This run uses the IHP SG13G2 PDK with a modified .lib file. The gates' delay, capacitance and power values were changed, so the results differ from those of the original IHP SG13G2. The other PDK files (.lef, .gds, wire RC) are unchanged.

--- src/rtl/rx_pkg.sv ---
// rx_pkg: shared types for the UART receive path.
//   parity_mode_e : parity option of the receiver (none / even / odd)
//   rx_state_e    : receive FSM states
//   majority3     : 2-of-3 vote used when sampling the line
package rx_pkg;

  typedef enum logic [1:0] {
    PAR_NONE,
    PAR_EVEN,
    PAR_ODD
  } parity_mode_e;

  typedef enum logic [2:0] {
    IDLE,
    START,
    DATA,
    PARITY,
    STOP
  } rx_state_e;

  function automatic logic majority3(input logic a, input logic b, input logic c);
    return (a & b) | (a & c) | (b & c);
  endfunction

endpackage

--- src/rtl/rx_sample_voter.sv ---
// rx_sample_voter: three-sample majority vote across the middle of a bit.
// Ports:
//   clk, rst    : clock and synchronous active-high reset
//   tick        : oversample strobe
//   tick_idx    : position of the current tick inside the bit period
//   sample      : synchronised line value
//   vote_valid  : high on the tick that carries the third sample
//   vote_bit    : majority of the two stored samples and the live one
module rx_sample_voter
  import rx_pkg::*;
#(
  parameter int OVERSAMPLE = 16,
  parameter int CNT_W      = $clog2(OVERSAMPLE)
) (
  input  logic             clk,
  input  logic             rst,
  input  logic             tick,
  input  logic [CNT_W-1:0] tick_idx,
  input  logic             sample,
  output logic             vote_valid,
  output logic             vote_bit
);

  localparam logic [CNT_W-1:0] IDX_A = CNT_W'(OVERSAMPLE / 2 - 1);
  localparam logic [CNT_W-1:0] IDX_B = CNT_W'(OVERSAMPLE / 2);
  localparam logic [CNT_W-1:0] IDX_C = CNT_W'(OVERSAMPLE / 2 + 1);

  logic sample_a;
  logic sample_b;

  // Capture the first two of the three mid-bit samples; the third is
  // taken live so the vote is available on the very tick it is sampled.
  always_ff @(posedge clk) begin
    if (rst) begin
      sample_a <= 1'b1;
      sample_b <= 1'b1;
    end else if (tick) begin
      if (tick_idx == IDX_A) sample_a <= sample;
      if (tick_idx == IDX_B) sample_b <= sample;
    end
  end

  assign vote_valid = tick && (tick_idx == IDX_C);
  assign vote_bit   = majority3(sample_a, sample_b, sample);

endmodule

--- src/rtl/rx_frame_control.sv ---
// rx_frame_control: oversampled UART receiver with a one-word holding register.
// Ports:
//   CLK, RST     : clock and synchronous active-high reset
//   BAUD_TICK    : one-cycle strobe at OVERSAMPLE x baud rate
//   RXD          : asynchronous serial input, idle high
//   RXACK        : consumer pops the holding register
//   RXDATA       : held word, LSB was first on the line
//   RXRDY        : holding register valid
//   RXEN         : frame in progress
//   PARITY_ERR   : parity mismatch on the held word
//   FRAME_ERR    : a stop bit of the held word was low
//   OVERRUN_ERR  : a word was overwritten before being acknowledged
module rx_frame_control
  import rx_pkg::*;
#(
  parameter int           DATA_BITS   = 8,
  parameter int           OVERSAMPLE  = 16,
  parameter parity_mode_e PARITY_MODE = PAR_NONE,
  parameter int           STOP_BITS   = 1
) (
  input  logic                 CLK,
  input  logic                 RST,
  input  logic                 BAUD_TICK,
  input  logic                 RXD,
  input  logic                 RXACK,
  output logic [DATA_BITS-1:0] RXDATA,
  output logic                 RXRDY,
  output logic                 RXEN,
  output logic                 PARITY_ERR,
  output logic                 FRAME_ERR,
  output logic                 OVERRUN_ERR
);

  localparam int TICK_W = $clog2(OVERSAMPLE);
  localparam int BIT_W  = $clog2(DATA_BITS + 1);
  localparam logic [TICK_W-1:0] LAST_TICK  = TICK_W'(OVERSAMPLE - 1);
  localparam logic [BIT_W-1:0]  LAST_DATA  = BIT_W'(DATA_BITS - 1);
  localparam logic [BIT_W-1:0]  LAST_STOP  = BIT_W'(STOP_BITS - 1);
  localparam logic              PAR_INVERT = (PARITY_MODE == PAR_ODD);

  rx_state_e            state;
  logic                 sync_meta;
  logic                 sync_line;
  logic                 armed;
  logic [TICK_W-1:0]    tick_cnt;
  logic [BIT_W-1:0]     bit_cnt;
  logic [DATA_BITS-1:0] shift_reg;
  logic                 bit_val;
  logic                 parity_bad;
  logic                 frame_bad;
  logic                 vote_valid;
  logic                 vote_bit;
  logic                 bit_end;
  logic                 commit;

  // Two-flop synchroniser; resets to the idle-high line level.
  always_ff @(posedge CLK) begin
    if (RST) begin
      sync_meta <= 1'b1;
      sync_line <= 1'b1;
    end else begin
      sync_meta <= RXD;
      sync_line <= sync_meta;
    end
  end

  rx_sample_voter #(
    .OVERSAMPLE (OVERSAMPLE),
    .CNT_W      (TICK_W)
  ) u_voter (
    .clk        (CLK),
    .rst        (RST),
    .tick       (BAUD_TICK),
    .tick_idx   (tick_cnt),
    .sample     (sync_line),
    .vote_valid (vote_valid),
    .vote_bit   (vote_bit)
  );

  // A bit period ends on its last tick; the frame commits at the end of
  // the final stop bit, which is also where the FSM drops back to IDLE.
  always_comb begin
    bit_end = BAUD_TICK && (tick_cnt == LAST_TICK);
    commit  = (state == STOP) && bit_end && (bit_cnt == LAST_STOP);
  end

  // Receive FSM. 'armed' records that the line has been seen high while
  // idle or in a stop bit, so a start needs a genuine high-to-low change.
  // That keeps a held break from retriggering and still lets a start bit
  // that begins right at the stop-bit boundary be caught in the first
  // IDLE cycle after commit.
  always_ff @(posedge CLK) begin
    if (RST) begin
      state      <= IDLE;
      tick_cnt   <= '0;
      bit_cnt    <= '0;
      shift_reg  <= '0;
      bit_val    <= 1'b1;
      parity_bad <= 1'b0;
      frame_bad  <= 1'b0;
      armed      <= 1'b0;
    end else begin
      if (BAUD_TICK && (state != IDLE))
        tick_cnt <= (tick_cnt == LAST_TICK) ? '0 : tick_cnt + 1'b1;
      if (vote_valid && (state != IDLE))
        bit_val <= vote_bit;
      if (sync_line && ((state == IDLE) || (state == STOP)))
        armed <= 1'b1;

      unique case (state)
        IDLE: begin
          if (armed && !sync_line) begin
            state      <= START;
            tick_cnt   <= '0;
            bit_cnt    <= '0;
            armed      <= 1'b0;
            parity_bad <= 1'b0;
            frame_bad  <= 1'b0;
          end
        end
        START: begin
          if (vote_valid && vote_bit) begin
            state    <= IDLE;
            tick_cnt <= '0;
          end else if (bit_end) begin
            state <= DATA;
          end
        end
        DATA: begin
          if (bit_end) begin
            shift_reg <= {bit_val, shift_reg[DATA_BITS-1:1]};
            if (bit_cnt == LAST_DATA) begin
              bit_cnt <= '0;
              state   <= (PARITY_MODE == PAR_NONE) ? STOP : PARITY;
            end else begin
              bit_cnt <= bit_cnt + 1'b1;
            end
          end
        end
        PARITY: begin
          if (bit_end) begin
            parity_bad <= (bit_val != ((^shift_reg) ^ PAR_INVERT));
            state      <= STOP;
          end
        end
        STOP: begin
          if (bit_end) begin
            if (!bit_val) frame_bad <= 1'b1;
            if (bit_cnt == LAST_STOP) begin
              bit_cnt <= '0;
              state   <= IDLE;
            end else begin
              bit_cnt <= bit_cnt + 1'b1;
            end
          end
        end
        default: state <= IDLE;
      endcase
    end
  end

  // Holding register. A commit always wins over an acknowledge in the same
  // cycle: the new word is loaded, RXRDY stays set and OVERRUN_ERR is only
  // raised when the old word was still unread and not being popped.
  always_ff @(posedge CLK) begin
    if (RST) begin
      RXDATA      <= '0;
      RXRDY       <= 1'b0;
      PARITY_ERR  <= 1'b0;
      FRAME_ERR   <= 1'b0;
      OVERRUN_ERR <= 1'b0;
    end else if (commit) begin
      RXDATA     <= shift_reg;
      PARITY_ERR <= parity_bad;
      FRAME_ERR  <= frame_bad | ~bit_val;
      RXRDY      <= 1'b1;
      if (RXRDY && !RXACK) OVERRUN_ERR <= 1'b1;
    end else if (RXACK && RXRDY) begin
      RXRDY       <= 1'b0;
      OVERRUN_ERR <= 1'b0;
    end
  end

  assign RXEN = (state != IDLE);

endmodule
--- config.mk ---
export PLATFORM = ihp-sg13g2
export DESIGN_NAME = rx_frame_control
export DESIGN_NICKNAME = d
export VERILOG_FILES = /design/src/rtl/rx_pkg.sv /design/src/rtl/rx_sample_voter.sv /design/src/rtl/rx_frame_control.sv
export SDC_FILE = /design/constraint.sdc
export NUM_CORES = 1
export LEC_CHECK = 0
export BUFFER_PORTS_ARGS = -buffer_cell sg13g2_buf_2
export CAP_MARGIN = 20
export CORE_MARGIN = 20
export CORE_UTILIZATION = 55
export DETAILED_ROUTE_END_ITERATION = 8
export LIB_FILES = /design/modified/sg13g2_stdcell_typ_1p20V_25C.lib
export MAX_ROUTING_LAYER = Metal4
export PLACE_DENSITY_LB_ADDON = 0.15
export SLEW_MARGIN = 20
export SYNTH_ARGS = -nofsm -noshare
export SYNTH_HDL_FRONTEND = slang
export SYNTH_SLANG_ARGS = --single-unit
--- constraint.sdc ---
create_clock -name CLK -period 1.45 [get_ports CLK]
set_clock_uncertainty 0.15 [all_clocks]
set_input_delay 0.0725 -clock CLK [delete_from_list [all_inputs] [get_ports CLK]]
set_output_delay 0.0725 -clock CLK [all_outputs]
set_load 0.01 [all_outputs]
--- ihp-sg13g2_excerpts/config.mk ---
# Excerpt of ihp-sg13g2/config.mk
# The design's config.mk overrides what is set with ?=.
export DONT_USE_CELLS += \
sg13g2_lgcp_1 \
sg13g2_sighold \
sg13g2_slgcp_1 \
sg13g2_dfrbp_2
export CORE_MARGIN ?= 17.5
export PLACE_DENSITY ?= 0.65
export MIN_ROUTING_LAYER    ?= Metal2
export MAX_ROUTING_LAYER    ?= Metal5
--- ihp-sg13g2_excerpts/tech.lef ---
# Excerpt of ihp-sg13g2/lef/sg13g2_tech.lef
LAYER Metal2
  TYPE ROUTING ;
  DIRECTION VERTICAL ;
  PITCH 0.48 ;
  WIDTH 0.20 ;
END Metal2
LAYER Metal3
  TYPE ROUTING ;
  DIRECTION HORIZONTAL ;
  PITCH 0.42 ;
  WIDTH 0.20 ;
END Metal3
LAYER Metal4
  TYPE ROUTING ;
  DIRECTION VERTICAL ;
  PITCH 0.48 ;
  WIDTH 0.20 ;
END Metal4
LAYER Metal5
  TYPE ROUTING ;
  DIRECTION HORIZONTAL ;
  PITCH 0.42 ;
  WIDTH 0.20 ;
END Metal5
# Excerpt of ihp-sg13g2/lef/sg13g2_stdcell.lef
SITE CoreSite
  CLASS CORE ;
  SIZE 0.48 BY 3.78 ;
END CoreSite
--- ihp-sg13g2_excerpts/setRC.tcl ---
# Excerpt of ihp-sg13g2/setRC.tcl
# Resistance in kohm and capacitance in pF, per um of wire. Final timing uses extracted values instead.
set_layer_rc -layer Metal2 -resistance 2.53519E-03 -capacitance 1.69121E-04
set_layer_rc -layer Metal3 -resistance 1.54329E-03 -capacitance 1.82832E-04
set_layer_rc -layer Metal4 -resistance 6.31424E-04 -capacitance 1.66454E-04
set_layer_rc -layer Metal5 -resistance 6.84051E-04 -capacitance 8.57431E-05
set_wire_rc -signal -resistance 2.07259E-03 -capacitance 1.73072E-04
set_wire_rc -clock -resistance 2.48603E-03 -capacitance 1.44812E-04
--- ihp-sg13g2_excerpts/modified/cells.lib ---
/* modified .lib (not the original values) */
/* An excerpt, not the whole library; the values are the modified ones that the flow read. Cells:
   for some kinds of gate, the type with the most total area after synthesis (run 1). It also covers
   part of the worst setup path after synthesis (run 1). Some of that path's arcs have their delay
   table, with only the index points near the path's slews and loads. The other tables are samples,
   cut to their first index points. Everything else is left out. */
/* /design/modified/sg13g2_stdcell_typ_1p20V_25C.lib (modified) */
library (sg13g2_stdcell_typ_1p20V_25C) {
  delay_model : table_lookup;
  capacitive_load_unit (1,pf);
  leakage_power_unit : "1pW";
  time_unit : "1ns";
  voltage_unit : "1V";
  input_threshold_pct_fall : 50;
  input_threshold_pct_rise : 50;
  nom_voltage : 1.2;
  output_threshold_pct_fall : 50;
  output_threshold_pct_rise : 50;
  slew_lower_threshold_pct_fall : 20;
  slew_lower_threshold_pct_rise : 20;
  slew_upper_threshold_pct_fall : 80;
  slew_upper_threshold_pct_rise : 80;
  power_lut_template (POWER_7x7ds1) {
    variable_1 : input_transition_time;
    variable_2 : total_output_net_capacitance;
  }
  lu_table_template (TIMING_DELAY_7x7ds1) {
    variable_1 : input_net_transition;
    variable_2 : total_output_net_capacitance;
  }
  power_lut_template (passive_POWER_7x1ds1) {
    variable_1 : input_transition_time;
  }
  cell (sg13g2_a21oi_1) {
    area : 9.072;
    cell_leakage_power : 206.059;
    pin (Y) {
      direction : "output";
      function : "!((A1*A2)+B1)";
      internal_power () {
        related_pin : "B1";
        rise_power (POWER_7x7ds1) {
          index_1 ("0.0186, 0.0966");
          index_2 ("0.001, 0.0234");
          values ( \
            "0.00315284, 0.00378189", \
            "0.00306927, 0.00343201" \
          );
        }
      }
    }
    pin (A1) {
      direction : "input";
      capacitance : 0.00220016;
    }
    pin (A2) {
      direction : "input";
      capacitance : 0.00222613;
    }
    pin (B1) {
      direction : "input";
      capacitance : 0.00210115;
    }
  }
  cell (sg13g2_a21oi_2) {
    area : 14.5152;
    pin (Y) {
      direction : "output";
      function : "!((A1*A2)+B1)";
      timing () {
        related_pin : "A2";
        timing_sense : negative_unate;
        timing_type : combinational;
        cell_rise (TIMING_DELAY_7x7ds1) {
          index_1 ("0.0186, 0.0966, 0.174");
          index_2 ("0.001, 0.0468");
          values ( \
            "0.0509954, 0.185723", \
            "0.0785486, 0.218856", \
            "0.0945351, 0.246691" \
          );
        }
      }
    }
    pin (A1) {
      direction : "input";
      capacitance : 0.00424352;
    }
    pin (A2) {
      direction : "input";
      capacitance : 0.0044386;
    }
    pin (B1) {
      direction : "input";
      capacitance : 0.00411728;
    }
  }
  cell (sg13g2_and3_1) {
    area : 12.7008;
    cell_leakage_power : 212.66;
    pin (X) {
      direction : "output";
      function : "(A*B*C)";
      timing () {
        related_pin : "A";
        timing_sense : positive_unate;
        timing_type : combinational;
        cell_rise (TIMING_DELAY_7x7ds1) {
          index_1 ("0.0186, 0.0966");
          index_2 ("0.001, 0.0234, 0.039");
          values ( \
            "0.0512432, 0.0943396, 0.119398", \
            "0.069369, 0.112756, 0.137979" \
          );
        }
      }
    }
    pin (A) {
      direction : "input";
      capacitance : 0.00230751;
    }
    pin (B) {
      direction : "input";
      capacitance : 0.00228811;
    }
    pin (C) {
      direction : "input";
      capacitance : 0.00229546;
    }
  }
  cell (sg13g2_buf_1) {
    area : 7.2576;
    cell_leakage_power : 232.769;
    pin (X) {
      direction : "output";
      function : "A";
    }
    pin (A) {
      direction : "input";
      capacitance : 0.00156174;
    }
  }
  cell (sg13g2_buf_8) {
    area : 23.5872;
    pin (X) {
      direction : "output";
      function : "A";
      timing () {
        related_pin : "A";
        timing_sense : positive_unate;
        timing_type : combinational;
        cell_rise (TIMING_DELAY_7x7ds1) {
          index_1 ("0.0186, 0.0966");
          index_2 ("0.001, 0.1872");
          values ( \
            "0.0502834, 0.11584", \
            "0.0843107, 0.150926" \
          );
        }
      }
    }
    pin (A) {
      direction : "input";
      capacitance : 0.00591039;
    }
  }
  cell (sg13g2_dfrbpq_1) {
    area : 48.9888;
    cell_leakage_power : 796.405;
    pin (Q) {
      direction : "output";
      function : "IQ";
      timing () {
        related_pin : "CLK";
        timing_sense : non_unate;
        timing_type : rising_edge;
        cell_rise (TIMING_DELAY_7x7ds1) {
          index_1 ("0.0186, 0.0966");
          index_2 ("0.001, 0.0234, 0.039");
          values ( \
            "0.168817, 0.23928, 0.286062", \
            "0.209394, 0.280478, 0.327385" \
          );
        }
      }
    }
    pin (CLK) {
      direction : "input";
      capacitance : 0.00196647;
      internal_power () {
        rise_power (passive_POWER_7x1ds1) {
          index_1 ("0.0186, 0.0966");
          values ( \
            "0.010384, 0.0100209" \
          );
        }
      }
    }
    pin (D) {
      direction : "input";
      capacitance : 0.00100793;
    }
    pin (RESET_B) {
      direction : "input";
      capacitance : 0.00361153;
    }
    ff (IQ,IQN) {
      clear : "RESET_B'";
      clocked_on : "CLK";
      next_state : "D";
    }
  }
  cell (sg13g2_inv_1) {
    area : 5.4432;
    cell_leakage_power : 125.376;
    pin (Y) {
      direction : "output";
      function : "!(A)";
      timing () {
        related_pin : "A";
        timing_sense : negative_unate;
        timing_type : combinational;
        cell_rise (TIMING_DELAY_7x7ds1) {
          index_1 ("0.0186, 0.0966, 0.174");
          index_2 ("0.001, 0.0234");
          values ( \
            "0.0131614, 0.054334", \
            "0.0254934, 0.0815226", \
            "0.031654, 0.103059" \
          );
        }
      }
    }
    pin (A) {
      direction : "input";
      capacitance : 0.00209324;
    }
  }
  cell (sg13g2_mux2_1) {
    area : 18.144;
    cell_leakage_power : 295.607;
    pin (X) {
      direction : "output";
      function : "(!S*A0)+(S*A1)";
      timing () {
        related_pin : "A0";
        timing_sense : positive_unate;
        timing_type : combinational;
        cell_rise (TIMING_DELAY_7x7ds1) {
          index_1 ("0.0186, 0.0966, 0.174");
          index_2 ("0.001, 0.0234, 0.039");
          values ( \
            "0.055989, 0.106037, 0.137495", \
            "0.081157, 0.13144, 0.162967", \
            "0.0982836, 0.1492, 0.180828" \
          );
        }
      }
    }
    pin (A0) {
      direction : "input";
      capacitance : 0.00258591;
    }
    pin (A1) {
      direction : "input";
      capacitance : 0.00268269;
    }
    pin (S) {
      direction : "input";
      capacitance : 0.00469679;
    }
  }
  cell (sg13g2_nand2_1) {
    area : 7.2576;
    cell_leakage_power : 88.5577;
    pin (Y) {
      direction : "output";
      function : "!(A*B)";
      internal_power () {
        related_pin : "B";
        rise_power (POWER_7x7ds1) {
          index_1 ("0.0186, 0.0966");
          index_2 ("0.001, 0.0234");
          values ( \
            "0.00237851, 0.00255841", \
            "0.00219249, 0.00239242" \
          );
        }
      }
    }
    pin (A) {
      direction : "input";
      capacitance : 0.00288593;
    }
    pin (B) {
      direction : "input";
      capacitance : 0.00297812;
    }
  }
  cell (sg13g2_nand4_1) {
    area : 10.8864;
    pin (Y) {
      direction : "output";
      function : "!(A*B*C*D)";
      timing () {
        related_pin : "D";
        timing_sense : negative_unate;
        timing_type : combinational;
        cell_fall (TIMING_DELAY_7x7ds1) {
          index_1 ("0.0186, 0.0966");
          index_2 ("0.001, 0.0234");
          values ( \
            "0.0812972, 0.255672", \
            "0.106618, 0.284185" \
          );
        }
      }
    }
    pin (A) {
      direction : "input";
      capacitance : 0.00287103;
    }
    pin (B) {
      direction : "input";
      capacitance : 0.00301034;
    }
    pin (C) {
      direction : "input";
      capacitance : 0.00302907;
    }
    pin (D) {
      direction : "input";
      capacitance : 0.00299934;
    }
  }
  cell (sg13g2_nor2_1) {
    area : 7.2576;
    cell_leakage_power : 148.433;
    pin (Y) {
      direction : "output";
      function : "!(A+B)";
    }
    pin (A) {
      direction : "input";
      capacitance : 0.00307109;
    }
    pin (B) {
      direction : "input";
      capacitance : 0.00294825;
    }
  }
  cell (sg13g2_nor2_2) {
    area : 10.8864;
    pin (Y) {
      direction : "output";
      function : "!(A+B)";
      timing () {
        related_pin : "B";
        timing_sense : negative_unate;
        timing_type : combinational;
        cell_rise (TIMING_DELAY_7x7ds1) {
          index_1 ("0.0966, 0.174, 0.3294");
          index_2 ("0.001, 0.0234");
          values ( \
            "0.034046, 0.0879397", \
            "0.0410164, 0.106665", \
            "0.050683, 0.135298" \
          );
        }
      }
    }
    pin (A) {
      direction : "input";
      capacitance : 0.00586135;
    }
    pin (B) {
      direction : "input";
      capacitance : 0.00566036;
    }
  }
  cell (sg13g2_o21ai_1) {
    area : 9.072;
    cell_leakage_power : 127.906;
    pin (Y) {
      direction : "output";
      function : "!((A1+A2)*B1)";
      timing () {
        related_pin : "A1";
        timing_sense : negative_unate;
        timing_type : combinational;
        cell_rise (TIMING_DELAY_7x7ds1) {
          index_1 ("0.0186, 0.0966");
          index_2 ("0.001, 0.0234");
          values ( \
            "0.0534732, 0.178902", \
            "0.0762786, 0.204826" \
          );
        }
      }
    }
    pin (A1) {
      direction : "input";
      capacitance : 0.00236009;
    }
    pin (A2) {
      direction : "input";
      capacitance : 0.00233842;
    }
    pin (B1) {
      direction : "input";
      capacitance : 0.00224674;
    }
  }
  cell (sg13g2_or2_1) {
    area : 9.072;
    cell_leakage_power : 220.598;
    pin (X) {
      direction : "output";
      function : "(A+B)";
    }
    pin (A) {
      direction : "input";
      capacitance : 0.0017775;
    }
    pin (B) {
      direction : "input";
      capacitance : 0.00165393;
    }
  }
  cell (sg13g2_or4_1) {
    area : 14.5152;
    pin (X) {
      direction : "output";
      function : "(A+B+C+D)";
      timing () {
        related_pin : "C";
        timing_sense : positive_unate;
        timing_type : combinational;
        cell_fall (TIMING_DELAY_7x7ds1) {
          index_1 ("0.0186, 0.0966, 0.174");
          index_2 ("0.001, 0.0234");
          values ( \
            "0.169563, 0.257935", \
            "0.195702, 0.284726", \
            "0.217496, 0.30739" \
          );
        }
      }
    }
    pin (A) {
      direction : "input";
      capacitance : 0.00186325;
    }
    pin (B) {
      direction : "input";
      capacitance : 0.00179795;
    }
    pin (C) {
      direction : "input";
      capacitance : 0.00177436;
    }
    pin (D) {
      direction : "input";
      capacitance : 0.00171525;
    }
  }
  cell (sg13g2_tiehi) {
    area : 7.2576;
    cell_leakage_power : 76.6473;
    pin (L_HI) {
      direction : "output";
      function : "1";
    }
  }
  cell (sg13g2_xnor2_1) {
    area : 14.5152;
    cell_leakage_power : 290.203;
    pin (Y) {
      direction : "output";
      function : "!(A^B)";
      timing () {
        related_pin : "A";
        timing_sense : non_unate;
        timing_type : combinational;
        cell_rise (TIMING_DELAY_7x7ds1) {
          index_1 ("0.0186, 0.0966");
          index_2 ("0.001, 0.0234");
          values ( \
            "0.0304618, 0.104392", \
            "0.0458852, 0.122406" \
          );
        }
      }
    }
    pin (A) {
      direction : "input";
      capacitance : 0.0047223;
    }
    pin (B) {
      direction : "input";
      capacitance : 0.00427418;
    }
  }
}
The following results are with the modified .lib, not the original.
; ---- Yosys cells after proc, flatten, opt, wreduce, memory -nomap -nowiden
; Index checks and enable logic that the tools add are counted.
[word_totals]
regBits = 39
inputBits = 5
word_cells = 108
[classes]
n_bitwise = 7
n_reduce_logical = 30
eq_ne = 19
n_addsub = 2
muxes = 33
[ops]
columns = operator, count
row1 = 4-bit 2-to-1 mux, 9
row2 = 3-bit 2-to-1 mux, 8
row3 = 3-bit case mux with 5 select lines, 1
row4 = "4-bit equality test, second input constant", 3
row5 = 4-bit case mux with 3 select lines, 1
row6 = 1-bit logical AND, 11
row7 = 1-bit 2-to-1 mux, 11
row8 = "2-bit inequality test, second input constant", 5
row9 = "4-bit by 1-bit adder with 4-bit output, second input constant", 2
row10 = "4-bit by 3-bit equality test with 1-bit output, second input constant", 2
row11 = 4-bit case mux with 2 select lines, 1
row12 = 2-bit AND reduction, 4
row13 = 4-bit AND reduction, 2
row14 = 8-bit XOR reduction, 1
row15 = 7-bit AND reduction, 1
row16 = "3-bit by 2-bit equality test with 1-bit output, second input constant", 2
row17 = "2-bit by 1-bit inequality test with 1-bit output, second input constant", 3
row18 = 2-bit nonzero test, 3
row19 = 3-bit nonzero test, 2
row20 = 4-bit logical NOT, 1
row21 = 1-bit case mux with 2 select lines, 2
row22 = 1-bit AND, 3
row23 = "3-bit by 1-bit equality test with 1-bit output, second input constant", 1
row24 = "3-bit equality test, second input constant", 1
row25 = other kinds (8), 11

; ---- Longest topological paths before layout
; Gate-level depths: netlist (run 1).
[depth]
depth_word = 6
ltp_mapped = 7
ltp_nobuf = 5

; ---- Modules after synthesis
; Synthesis (run 1) repeated with hierarchy kept, for this count alone.
[hier_totals]
cells_unflattened = 233
hier_area_um2 = 3734.0
[by_module_without_submodules]
columns = module, area_each_um2, cells_each, instances
row1 = rx_frame_control, 3481.8, 216, 1
row2 = rx_sample_voter, 252.2, 17, 1

; ---- Worst setup path after synthesis (run 1)
; Ideal clock, no wire load.
[synth_path]
kind = register to register
start = register tick_cnt[1]
end = register bit_cnt[3]
path_slack_ps = 296
path_stages_with_launch = 7
synth_period_minus_slack_ps = 1154
setup_time_ps = 132
arrival_time_ps = 872
path_buffers = 1
required_ps = 1168
cell_sequence = dfrbpq_1 buf_8 nand4_1 nor2_2 a21oi_2 or4_1 a21oi_2
[synth_between]
elab_chain_len = 4
elab_cells_between_ends = 5
cone_classes = eq/ne: 3 / reduce/logical: 2
[synth_lines]
columns = item, line_no
row1 = start: declaration, rx_frame_control.sv:45  ; logic [TICK_W-1:0] tick_cnt;
row2 = start signal: assignment, rx_frame_control.sv:104  ; tick_cnt <= (tick_cnt == LAST_TICK) ? '0 : tick_cnt + 1'b1;
row3 = 4-bit equality test *, rx_frame_control.sv:83  ; bit_end = BAUD_TICK && (tick_cnt == LAST_TICK);
row4 = 1-bit logical AND *, rx_frame_control.sv:83
row5 = 2-bit inequality test (no line), n/a
row6 = 4-bit AND reduction (no line) *, n/a
row7 = end signal: assignment, rx_frame_control.sv:136  ; bit_cnt <= bit_cnt + 1'b1;
row8 = end signal: assignment, rx_frame_control.sv:153  ; bit_cnt <= bit_cnt + 1'b1;
row9 = end: declaration, rx_frame_control.sv:46  ; logic [BIT_W-1:0] bit_cnt;
; Mark *: on every way between the ends. The rest lies on a longest branch, timed or not.
; A chain may end at the register's enable or synchronous reset.

; ---- Worst setup path in the final report (run 1)
[layout_path]
start = register tick_cnt[1]
end = register RXDATA[0]
[layout_between]
elab_chain_len = 4
[layout_lines]
columns = item, line_no
row1 = 4-bit equality test, rx_frame_control.sv:83
row2 = 1-bit logical AND, rx_frame_control.sv:83
row3 = 1-bit logical AND (2 in a row), rx_frame_control.sv:84  ; commit = (state == STOP) && bit_end && (bit_cnt == LAST_STOP);
row4 = end signal: assignment, rx_frame_control.sv:173  ; RXDATA <= shift_reg;
row5 = end: declaration, rx_frame_control.sv:26  ; output logic [DATA_BITS-1:0] RXDATA,
; No other way between the ends.

; ---- Cells and area after synthesis (run 1), for the excerpt's cell types
[synth_cells_by_type]
columns = cell_type, count, total_area_um2
row1 = dfrbpq_1, 39, 1910.6
row2 = nand2_1, 42, 304.8
row3 = a21oi_1, 27, 244.9
row4 = xnor2_1, 9, 130.6
row5 = nor2_1, 15, 108.9
row6 = o21ai_1, 11, 99.8
row7 = buf_1, 8, 58.1
row8 = mux2_1, 3, 54.4
row9 = buf_8, 2, 47.2
row10 = or2_1, 5, 45.4
row11 = a21oi_2, 3, 43.5
row12 = nand4_1, 4, 43.5
row13 = inv_1, 6, 32.7
row14 = or4_1, 2, 29.0
row15 = and3_1, 2, 25.4
row16 = nor2_2, 1, 10.9
row17 = tiehi, 1, 7.3
row18 = other types (14), 46, 462.6
row19 = all cells, 226, 3659.6

; ---- Worst setup path after synthesis (run 1), arc by arc
; Ideal clock, no wire load.
[synth_launch]
kind = register to register
launch_clock_arrival_ns = 0.0000
[synth_arcs]
columns = cell_type, arc, edges, input_slew_ns, output_load_pF, cell_delay_ns
row1 = dfrbpq_1, CLK->Q, rise->rise, 0.0000, 0.0060, 0.1749
row2 = buf_8, A->X, rise->rise, 0.0393, 0.0215, 0.0666
row3 = nand4_1, D->Y, rise->fall, 0.0227, 0.0138, 0.1821
row4 = nor2_2, B->Y, fall->rise, 0.1840, 0.0202, 0.0989
row5 = a21oi_2, A1->Y, rise->fall, 0.0834, 0.0136, 0.0892
row6 = or4_1, C->X, fall->fall, 0.0680, 0.0044, 0.1995
row7 = a21oi_2, A2->Y, fall->rise, 0.0474, 0.0010, 0.0612
[synth_capture]
arrival_time_ns = 0.8722
required_ns = 1.1683
path_slack_ns = 0.2960

The following results are with the modified .lib, not the original.
==> impl_metrics.ini, run 1 <==
[global_routing]
use_metal4 = 0
top_usage_layer = Metal2
overflow = 0
grt_start_max_net_pins = 9
grt_usage = 0.0838
grt_pass1_wl_mm = 9.76
antenna_found_initial = 0
grt_pass1_vias = 1646
grtUsagemetal2 = 0.148
use_metal3 = 0.0988

[clock_network]
clk_pin_slew_ns = 0.03
clock_latency_ns = 0.18
clockRootBuffer = buf_4
cts_sinks = 39
cts_tree = done
htree_levels = 3
cts_made_buffers = 9
cts_buffer_depth = 2

[power_and_ir_drop]
ir_worst_vdd_uv = 2810
p_leak_nw = 195
power_density_nw_per_um2 = 439
totalPowerFinal_mw = 1.85

[timing]
timing.fmax_ghz = 0.799
drv_fanout = 0
hold_violations = 0
tightest_slew_ns = 0.191
post-route-min-period_ns = 1.25
relSlewSlack = 0.924
rsz0062_at_grt = no
maxSlewViolCount = 0
setup-tns-final_ns = 0
min_period_over_period = 0.863
whs_ns = 0.0156
setup_viol = 0

[floorplan]
ios = 18
dieArea_um2 = 14800
core_area_um2 = 6130
die_h_um = 122
num_rows = 20
initial_core_util = 0.597
die_w_um = 122
taps = 0

[worst_setup_path]
end_kind = flop
cp_slowest_cell = dfrbpq_1
arrival_ns = 1.15
critPathKind = flop to flop
worstPathRequired_ns = 1.35
crit_fanout = 7
critPathMaxStageDelay_ns = 0.26
critical_path.startpoint_type = flop
crit_chain = nand4_1 > buf_2 > nor2_2 > nand4_1 > buf_1 > nand2_1 > a21oi_1
cp_common_cell = nand4_1

[route]
wirelength_mm = 5.70
ant_nets = 0
wl_metal2_mm = 2.91
dr_wl_metal4_um = 104
drt_first_pass_iters = 4
drt_iter0_markers = 106
post-route-drc-count = 0
wl_per_cell_um = 19.7
vias_per_cell = 5.58
wl_metal3_mm = 2.68
vias = 1613

[synthesis]
yosysSeqAreaShare = 0.522
avgSynthCellArea_um2 = 16.2
ys_types = 31
postSynthCellCount = 226
yosys_register_bits = 39
ys.flop_type = dfrbpq_1
ys_warn_count = 1
synth_area_um2 = 3660

[placement]
globalplace.congestion = 0.584
hpwlAfterDp_mm = 4.35
port-buffer-count = 17
placed_cell_area_um2 = 4010
dp_cells = 275

[layout]
stdcell_count = 289
regArea_um2 = 1910
fin_nets = 295
diodes = 0
multi_input_area_um2 = 1560
final_layout_size_suffix_gt1_frac = 0.114
fillCellCount = 309
syn2layout_area_growth_pct = 14.8
design_area_um2 = 4200

[flow_run]
cap_violations = 0

[status]
status = finished clean

[worst_hold_path]
min_path_type = input pin to flop
## cells in the mapped netlist, types with 4 or more instances
master     n  share of area
nand4_1    4          0.012
inv_1      6         0.0089
nor4_1     4          0.012
o21ai_1   11          0.027
or2_1      5          0.012
nand3_1    8          0.020
xnor2_1    9          0.036
nor2b_1    4         0.0099
buf_1      8          0.016
dfrbpq_1  39           0.52
a21oi_1   27          0.067
nor3_1     9          0.022
nor2_1    15          0.030
buf_2      5          0.012
nand2_1   42          0.083
## layout by cell type (no fill, tap or decap)
cell	instances
a21o_1	2
a21oi_1	27
a21oi_2	3
a221oi_1	1
a22oi_1	2
and2_1	2
and3_1	2
and4_1	1
buf_1	8
buf_2	19
buf_4	9
dfrbpq_1	39
dlygate4sd3_1	3
inv_1	7
mux2_1	3
nand2_1	42
nand2_2	1
nand2b_1	3
nand3_1	8
nand3b_1	3
nand4_1	4
nor2_1	15
nor2_2	1
nor2b_1	4
nor3_1	9
nor4_1	4
o21ai_1	11
or2_1	5
or3_1	1
or4_1	2
tiehi	39
xnor2_1	9
## where the power goes
group / total (mW) / internal (mW) / switching [mW]
clock: 0.440 / 0.249 / 0.191
combinational: 0.0441 / 0.0164 / 0.0276
sequential: 1.36 / 1.36 / 0.00302
## critical path: cells and delay by family (launching register included)
kind                   cells  cell delay [ns]
AOI/OAI and AO/OA          1             0.07
DFF                        1             0.26
and+or+nand+nor            4             0.40
buffers and inverters      2             0.25
## per-layer routing
metal	vias to the layer above	share of wire
Metal1	884	-
Metal2	711	0.51
Metal3	18	0.47
Metal4	0	0.018
Metal5	-	0
## path summary, 6_finish.rpt
check / cells past startpoint / endpoint / slack, ns / start
worst max-delay path: 7 / RXDATA[0] / 0.20 / tick_cnt[1]
worst min-delay path: 5 / tick_cnt[1] / 0.02 / BAUD_TICK
worst max register to register: 7 / RXDATA[0] / 0.20 / tick_cnt[1]
worst min register to register: 2 / frame_bad / 0.15 / frame_bad
## layout make-up
| class | count | share of cell area |
|---|---|---|
| Tie cell | 39 | 0.0674 |
| Clock inverter | 1 | 0.00130 |
| Sequential cell | 39 | 0.455 |
| Multi-Input combinational cell | 165 | 0.371 |
| Timing Repair Buffer | 30 | 0.0665 |
| Inverter | 6 | 0.00778 |
| Clock buffer | 9 | 0.0311 |
## per-stage QoR
stage | utilization | setup slack, ns
2_1_floorplan | - | 0.296
5_1_grt | 0.685 | 0.0823
6_report | 0.685 | 0.198
3_3_place_gp | 0.653 | 0.182
4_1_cts | 0.683 | 0.133
3_5_place_dp | 0.653 | 0.144
## cell families after synthesis
family,count (synthesis),synth area share
other cells,1,0.00198
buf+inv,21,0.0501
xor+xnor,9,0.0357
simple gates,107,0.252
flops,39,0.522
compound gates,46,0.123
mux,3,0.0149
## repair_timing
action / in CTS / in global routing
setup endpoints to repair: 0 / 1
hold endpoints to repair: 9 / 0
hold buffers: 3 / 0
setup buffers: 0 / 1
gates resized for setup: 0 / 0
Note: power is estimated with default switching activity, not from simulation.
==> run 2: changes to the inputs <==
--- a/config.mk
+++ b/config.mk
@@ -7,7 +7,7 @@
 export LEC_CHECK = 0
 export BUFFER_PORTS_ARGS = -buffer_cell sg13g2_buf_2
 export CAP_MARGIN = 20
-export CORE_MARGIN = 20
+export CORE_MARGIN = 25
 export CORE_UTILIZATION = 55
 export DETAILED_ROUTE_END_ITERATION = 8
 export LIB_FILES = /design/modified/sg13g2_stdcell_typ_1p20V_25C.lib
The following results are with the modified .lib, not the original.
==> impl_metrics.ini, run 2 (synthesized netlist as in run 1, its figures left out) <==
[route]
post-route-drc-count = 0
drt_first_pass_iters = 4
wirelength_mm = 5.81
ant_nets = 0
wl_per_cell_um = 20.0
drt_iter0_markers = 171
vias_per_cell = 5.59
vias = 1620

[worst_setup_path]
endpoint = shift_reg[1]
rrSetupSlack_ns = 0.14
r2r_cells = 6
worstPathRequired_ns = 1.35
r2r-end = shift_reg[1]
critPathKind = flop to flop
r2r-start = tick_cnt[1]
critical_path.startpoint_type = flop
crit_fanout = 8
crit_start = tick_cnt[1]
arrival_ns = 1.21
end_kind = flop

[flow_run]
cap_violations = 0

[timing]
rsz0062_at_grt = no
setup_viol = 0
setup-tns-final_ns = 0
hold_violations = 0
drv_fanout = 0
tightest_slew_ns = 0.204
relSlewSlack = 0.918
min_period_over_period = 0.904
post-route-min-period_ns = 1.31
maxSlewViolCount = 0
timing.fmax_ghz = 0.762

[power_and_ir_drop]
clockPowerShare = 0.236
p_leak_nw = 218
ir_worst_vdd_uv = 3280
seqPwrFrac = 0.739
comb_power_share = 0.025
p_int_mw = 1.63
totalPowerFinal_mw = 1.84
p_sw_uw = 216
swShare = 0.117
power_density_nw_per_um2 = 437

[status]
status = finished clean

[global_routing]
grt_pass1_wl_mm = 9.50
overflow = 0
grt_pass1_vias = 1624
antenna_found_initial = 0
grt_start_max_net_pins = 9
grt_usage = 0.0677

[layout]
fillCellCount = 344
final_common_cell = nand2_1
fin_nets = 296
final_layout_size_suffix_gt1_frac = 0.110
syn2layout_area_growth_pct = 15.2
diodes = 0
layout_common_cells = nand2_1 (42), dfrbpq_1 (39), tiehi (39), a21oi_1 (27), buf_2 (18)

[floorplan]
die_w_um = 132
initial_core_util = 0.568
ios = 18
num_rows = 21
taps = 0
die_h_um = 132
core_area_um2 = 6440
dieArea_um2 = 17300

[clock_network]
cts_made_buffers = 9
cts_sinks = 39
cts_buffer_depth = 2
htree_levels = 3
clockRootBuffer = buf_4
clk_pin_slew_ns = 0.03
clock_latency_ns = 0.18
cts_tree = done

[worst_hold_path]
min_path_type = flop to flop

[placement]
hpwlAfterDp_mm = 4.46
port-buffer-count = 17
globalplace.congestion = 0.602
==> run 2: cell types whose count changed in the layout (fill, tap and decap cells not counted) <==
cell | previous run | this run
dlygate4sd3_1 | 3 | 4
buf_1 | 8 | 9
buf_2 | 19 | 18
==> run 2: what timing repair did <==
action | 4_1_cts | 5_1_grt
setup buffers | 0 | 0
endpoints found under the hold margin | 5 | 0
hold buffers | 4 | 0
gates resized for setup | 0 | 0
==> run 2: worst min path at each step <==
stage,from,to,slack [ns],cells past startpoint
finish,frame_bad,frame_bad,0.14,2
global route,frame_bad,frame_bad,0.15,2
global placement,RST,armed,0.04,2
CTS,frame_bad,frame_bad,0.14,2
detailed placement,RST,armed,0.05,2
floorplan,RXACK,RXRDY,0.02,3
==> run 2: per-stage QoR <==
step	instances	cell area [um2]	worst slack [ns]	hold WS, ns	utilization
CTS	290	4210	0.144	0.139	0.655
detailed placement	276	4010	0.157	0.0470	0.623
global route	290	4210	0.0381	0.152	0.655
floorplan	264	3940	0.296	0.0233	-
finish	290	4210	0.139	0.140	0.655
global placement	276	4010	0.207	0.0441	0.623
==> run 2: per-layer routing <==
layer / vias up / share of wire / wire (um) / track usage
Metal1: 888 / - / - / -
Metal2: 704 / 0.52 / 3000 / 0.123
Metal4: 0 / 0.022 / 125 / 0
Metal3: 28 / 0.46 / 2680 / 0.0775
Metal5: - / 0 / 0 / -
==> run 2: final cells by class <==
type                       instances  area [um2]  area share
multi-input combinational        165        1560       0.370
inverter                           6        32.7     0.00775
timing repair buffer              31         294      0.0697
tie                               39         283      0.0672
sequential                        39        1910       0.453
clock inverter                     1        5.44     0.00129
clock buffer                       9         131      0.0310
==> run 2: critical path: stages (launching register included) <==
cell and delay (ns):
dfrbpq_1 0.26, nand4_1 0.19, buf_1 0.11, nor3_1 0.18
nand2_2 0.16, nand2_1 0.06, a21oi_1 0.07
==> run 2: power by group through the flow <==
stage	Clock, mW	Combinational [mW]	Sequential [mW]
after floorplan	0	0.0264	1.37
after global placement	0	0.0373	1.37
after detailed placement	0	0.0376	1.37
after CTS	0.452	0.0444	1.36
final	0.434	0.0467	1.36
after global routing	0.494	0.0537	1.36
==> run 3: changes to the inputs <==
==> constraint.sdc (replaced) <==
create_clock -name CLK -period 1.3 [get_ports CLK]
set_clock_uncertainty 0.15 [all_clocks]
set_input_delay 0.065 -clock CLK [delete_from_list [all_inputs] [get_ports CLK]]
set_output_delay 0.065 -clock CLK [all_outputs]
set_load 0.01 [all_outputs]
The following results are with the modified .lib, not the original.
==> impl_metrics.ini, run 3 (synthesized netlist as in run 1, its figures left out) <==
[global_routing]
grt_pass1_vias = 1709
grt_usage = 0.0692
antenna_found_initial = 0
grt_pass1_wl_mm = 9.88
overflow = 0
grt_start_max_net_pins = 9

[status]
status = finished clean

[clock_network]
cts_made_buffers = 9
htree_levels = 3
clock_latency_ns = 0.18
clockRootBuffer = buf_4
cts_buffer_depth = 2
cts_sinks = 39
cts_tree = done
clk_pin_slew_ns = 0.03

[route]
post-route-drc-count = 0
drt_first_pass_iters = 4
ant_nets = 0
vias = 1657
wl_per_cell_um = 19.6
drt_iter0_markers = 125
wirelength_mm = 5.95
vias_per_cell = 5.47

[timing]
maxSlewViolCount = 0
drv_fanout = 0
min_period_over_period = 0.932
hold_violations = 0
setup_viol = 0
setup-tns-final_ns = 0
tightest_slew_ns = 0.177
post-route-min-period_ns = 1.21
relSlewSlack = 0.930
timing.fmax_ghz = 0.825
rsz0062_at_grt = no

[layout]
diodes = 0
layout_common_cells = nand2_1 (42), dfrbpq_1 (39), tiehi (39), a21oi_1 (27), buf_2 (22)
design_area_um2 = 4320
final_common_cell = nand2_1
final_layout_size_suffix_gt1_frac = 0.119
syn2layout_area_growth_pct = 17.9
fin_nets = 309

[placement]
hpwlAfterDp_mm = 4.65
globalplace.congestion = 0.601
port-buffer-count = 17
placed_cell_area_um2 = 4080

[floorplan]
dieArea_um2 = 17300
die_w_um = 132
taps = 0
die_h_um = 132
ios = 18
core_area_um2 = 6440
initial_core_util = 0.568
num_rows = 21

[worst_hold_path]
min_path_type = flop to flop

[worst_setup_path]
worstPathRequired_ns = 1.20
critical_path.startpoint_type = input pin
end_kind = flop
arrival_ns = 1.11
crit_fanout = 6
critPathKind = input pin to flop

[power_and_ir_drop]
power_density_nw_per_um2 = 476
ir_worst_vdd_uv = 3740
totalPowerFinal_mw = 2.05
p_leak_nw = 209

[flow_run]
cap_violations = 0
[run 3: changes by cell type in the layout (fill, tap and decap cells not counted)]
| cell | previous run | this run |
|---|---|---|
| buf_1 | 9 | 18 |
| buf_2 | 18 | 22 |
[run 3: metal layers]
metal   wire length, um  track usage
Metal2             3150        0.127
Metal3             2650       0.0777
Metal4              149            0
Metal5                0            -
[run 3: layout make-up]
class	count	area [um2]
timing repair buffer	44	396
multi-input combinational	165	1560
sequential	39	1910
clock buffer	9	131
inverter	6	32.7
clock inverter	1	5.44
tie	39	283
fill	347	2120
[run 3: path summary, 6_finish.rpt]
kind	from	to	slack, ns	depth (start not counted)
setup / recovery	BAUD_TICK	bit_cnt[0]	0.09	10
hold / removal	FRAME_ERR	FRAME_ERR	0.14	2
setup reg to reg	state[1]	bit_cnt[0]	0.13	6
hold reg to reg	FRAME_ERR	FRAME_ERR	0.14	2
[run 3: power by group]
part / internal (mW) / total, mW / switching [mW]
Clock: 0.278 / 0.483 / 0.205
Sequential: 1.51 / 1.52 / 0.00226
Combinational: 0.0217 / 0.0548 / 0.0330
Total: 1.81 / 2.05 / 0.240
[run 3: worst max-delay path: stages]
cell,delay (ns)
dlygate4sd3_1,0.31
buf_2,0.08
nand4_1,0.09
buf_2,0.10
nor2_2,0.04
buf_1,0.11
a21oi_2,0.07
buf_1,0.09
nand3b_1,0.10
a21oi_1,0.06
[run 3: metrics by stage]
stage               instances  utilization  worst slack (ns)  hold slack, ns
floorplan                 264            -             0.146          0.0158
global placement          286        0.634             0.132          0.0545
detailed placement        286        0.634            0.0779          0.0576
CTS                       300        0.666            0.0544           0.138
global route              303        0.670           0.00895           0.147
finish                    303        0.670            0.0879           0.135
[run 3: repair_timing]
action                     4_1_cts  5_1_grt
setup buffers                    0        3
resized for setup                0        3
setup endpoints to repair        0       19
hold endpoints to repair         9        0
hold buffers                     4        0
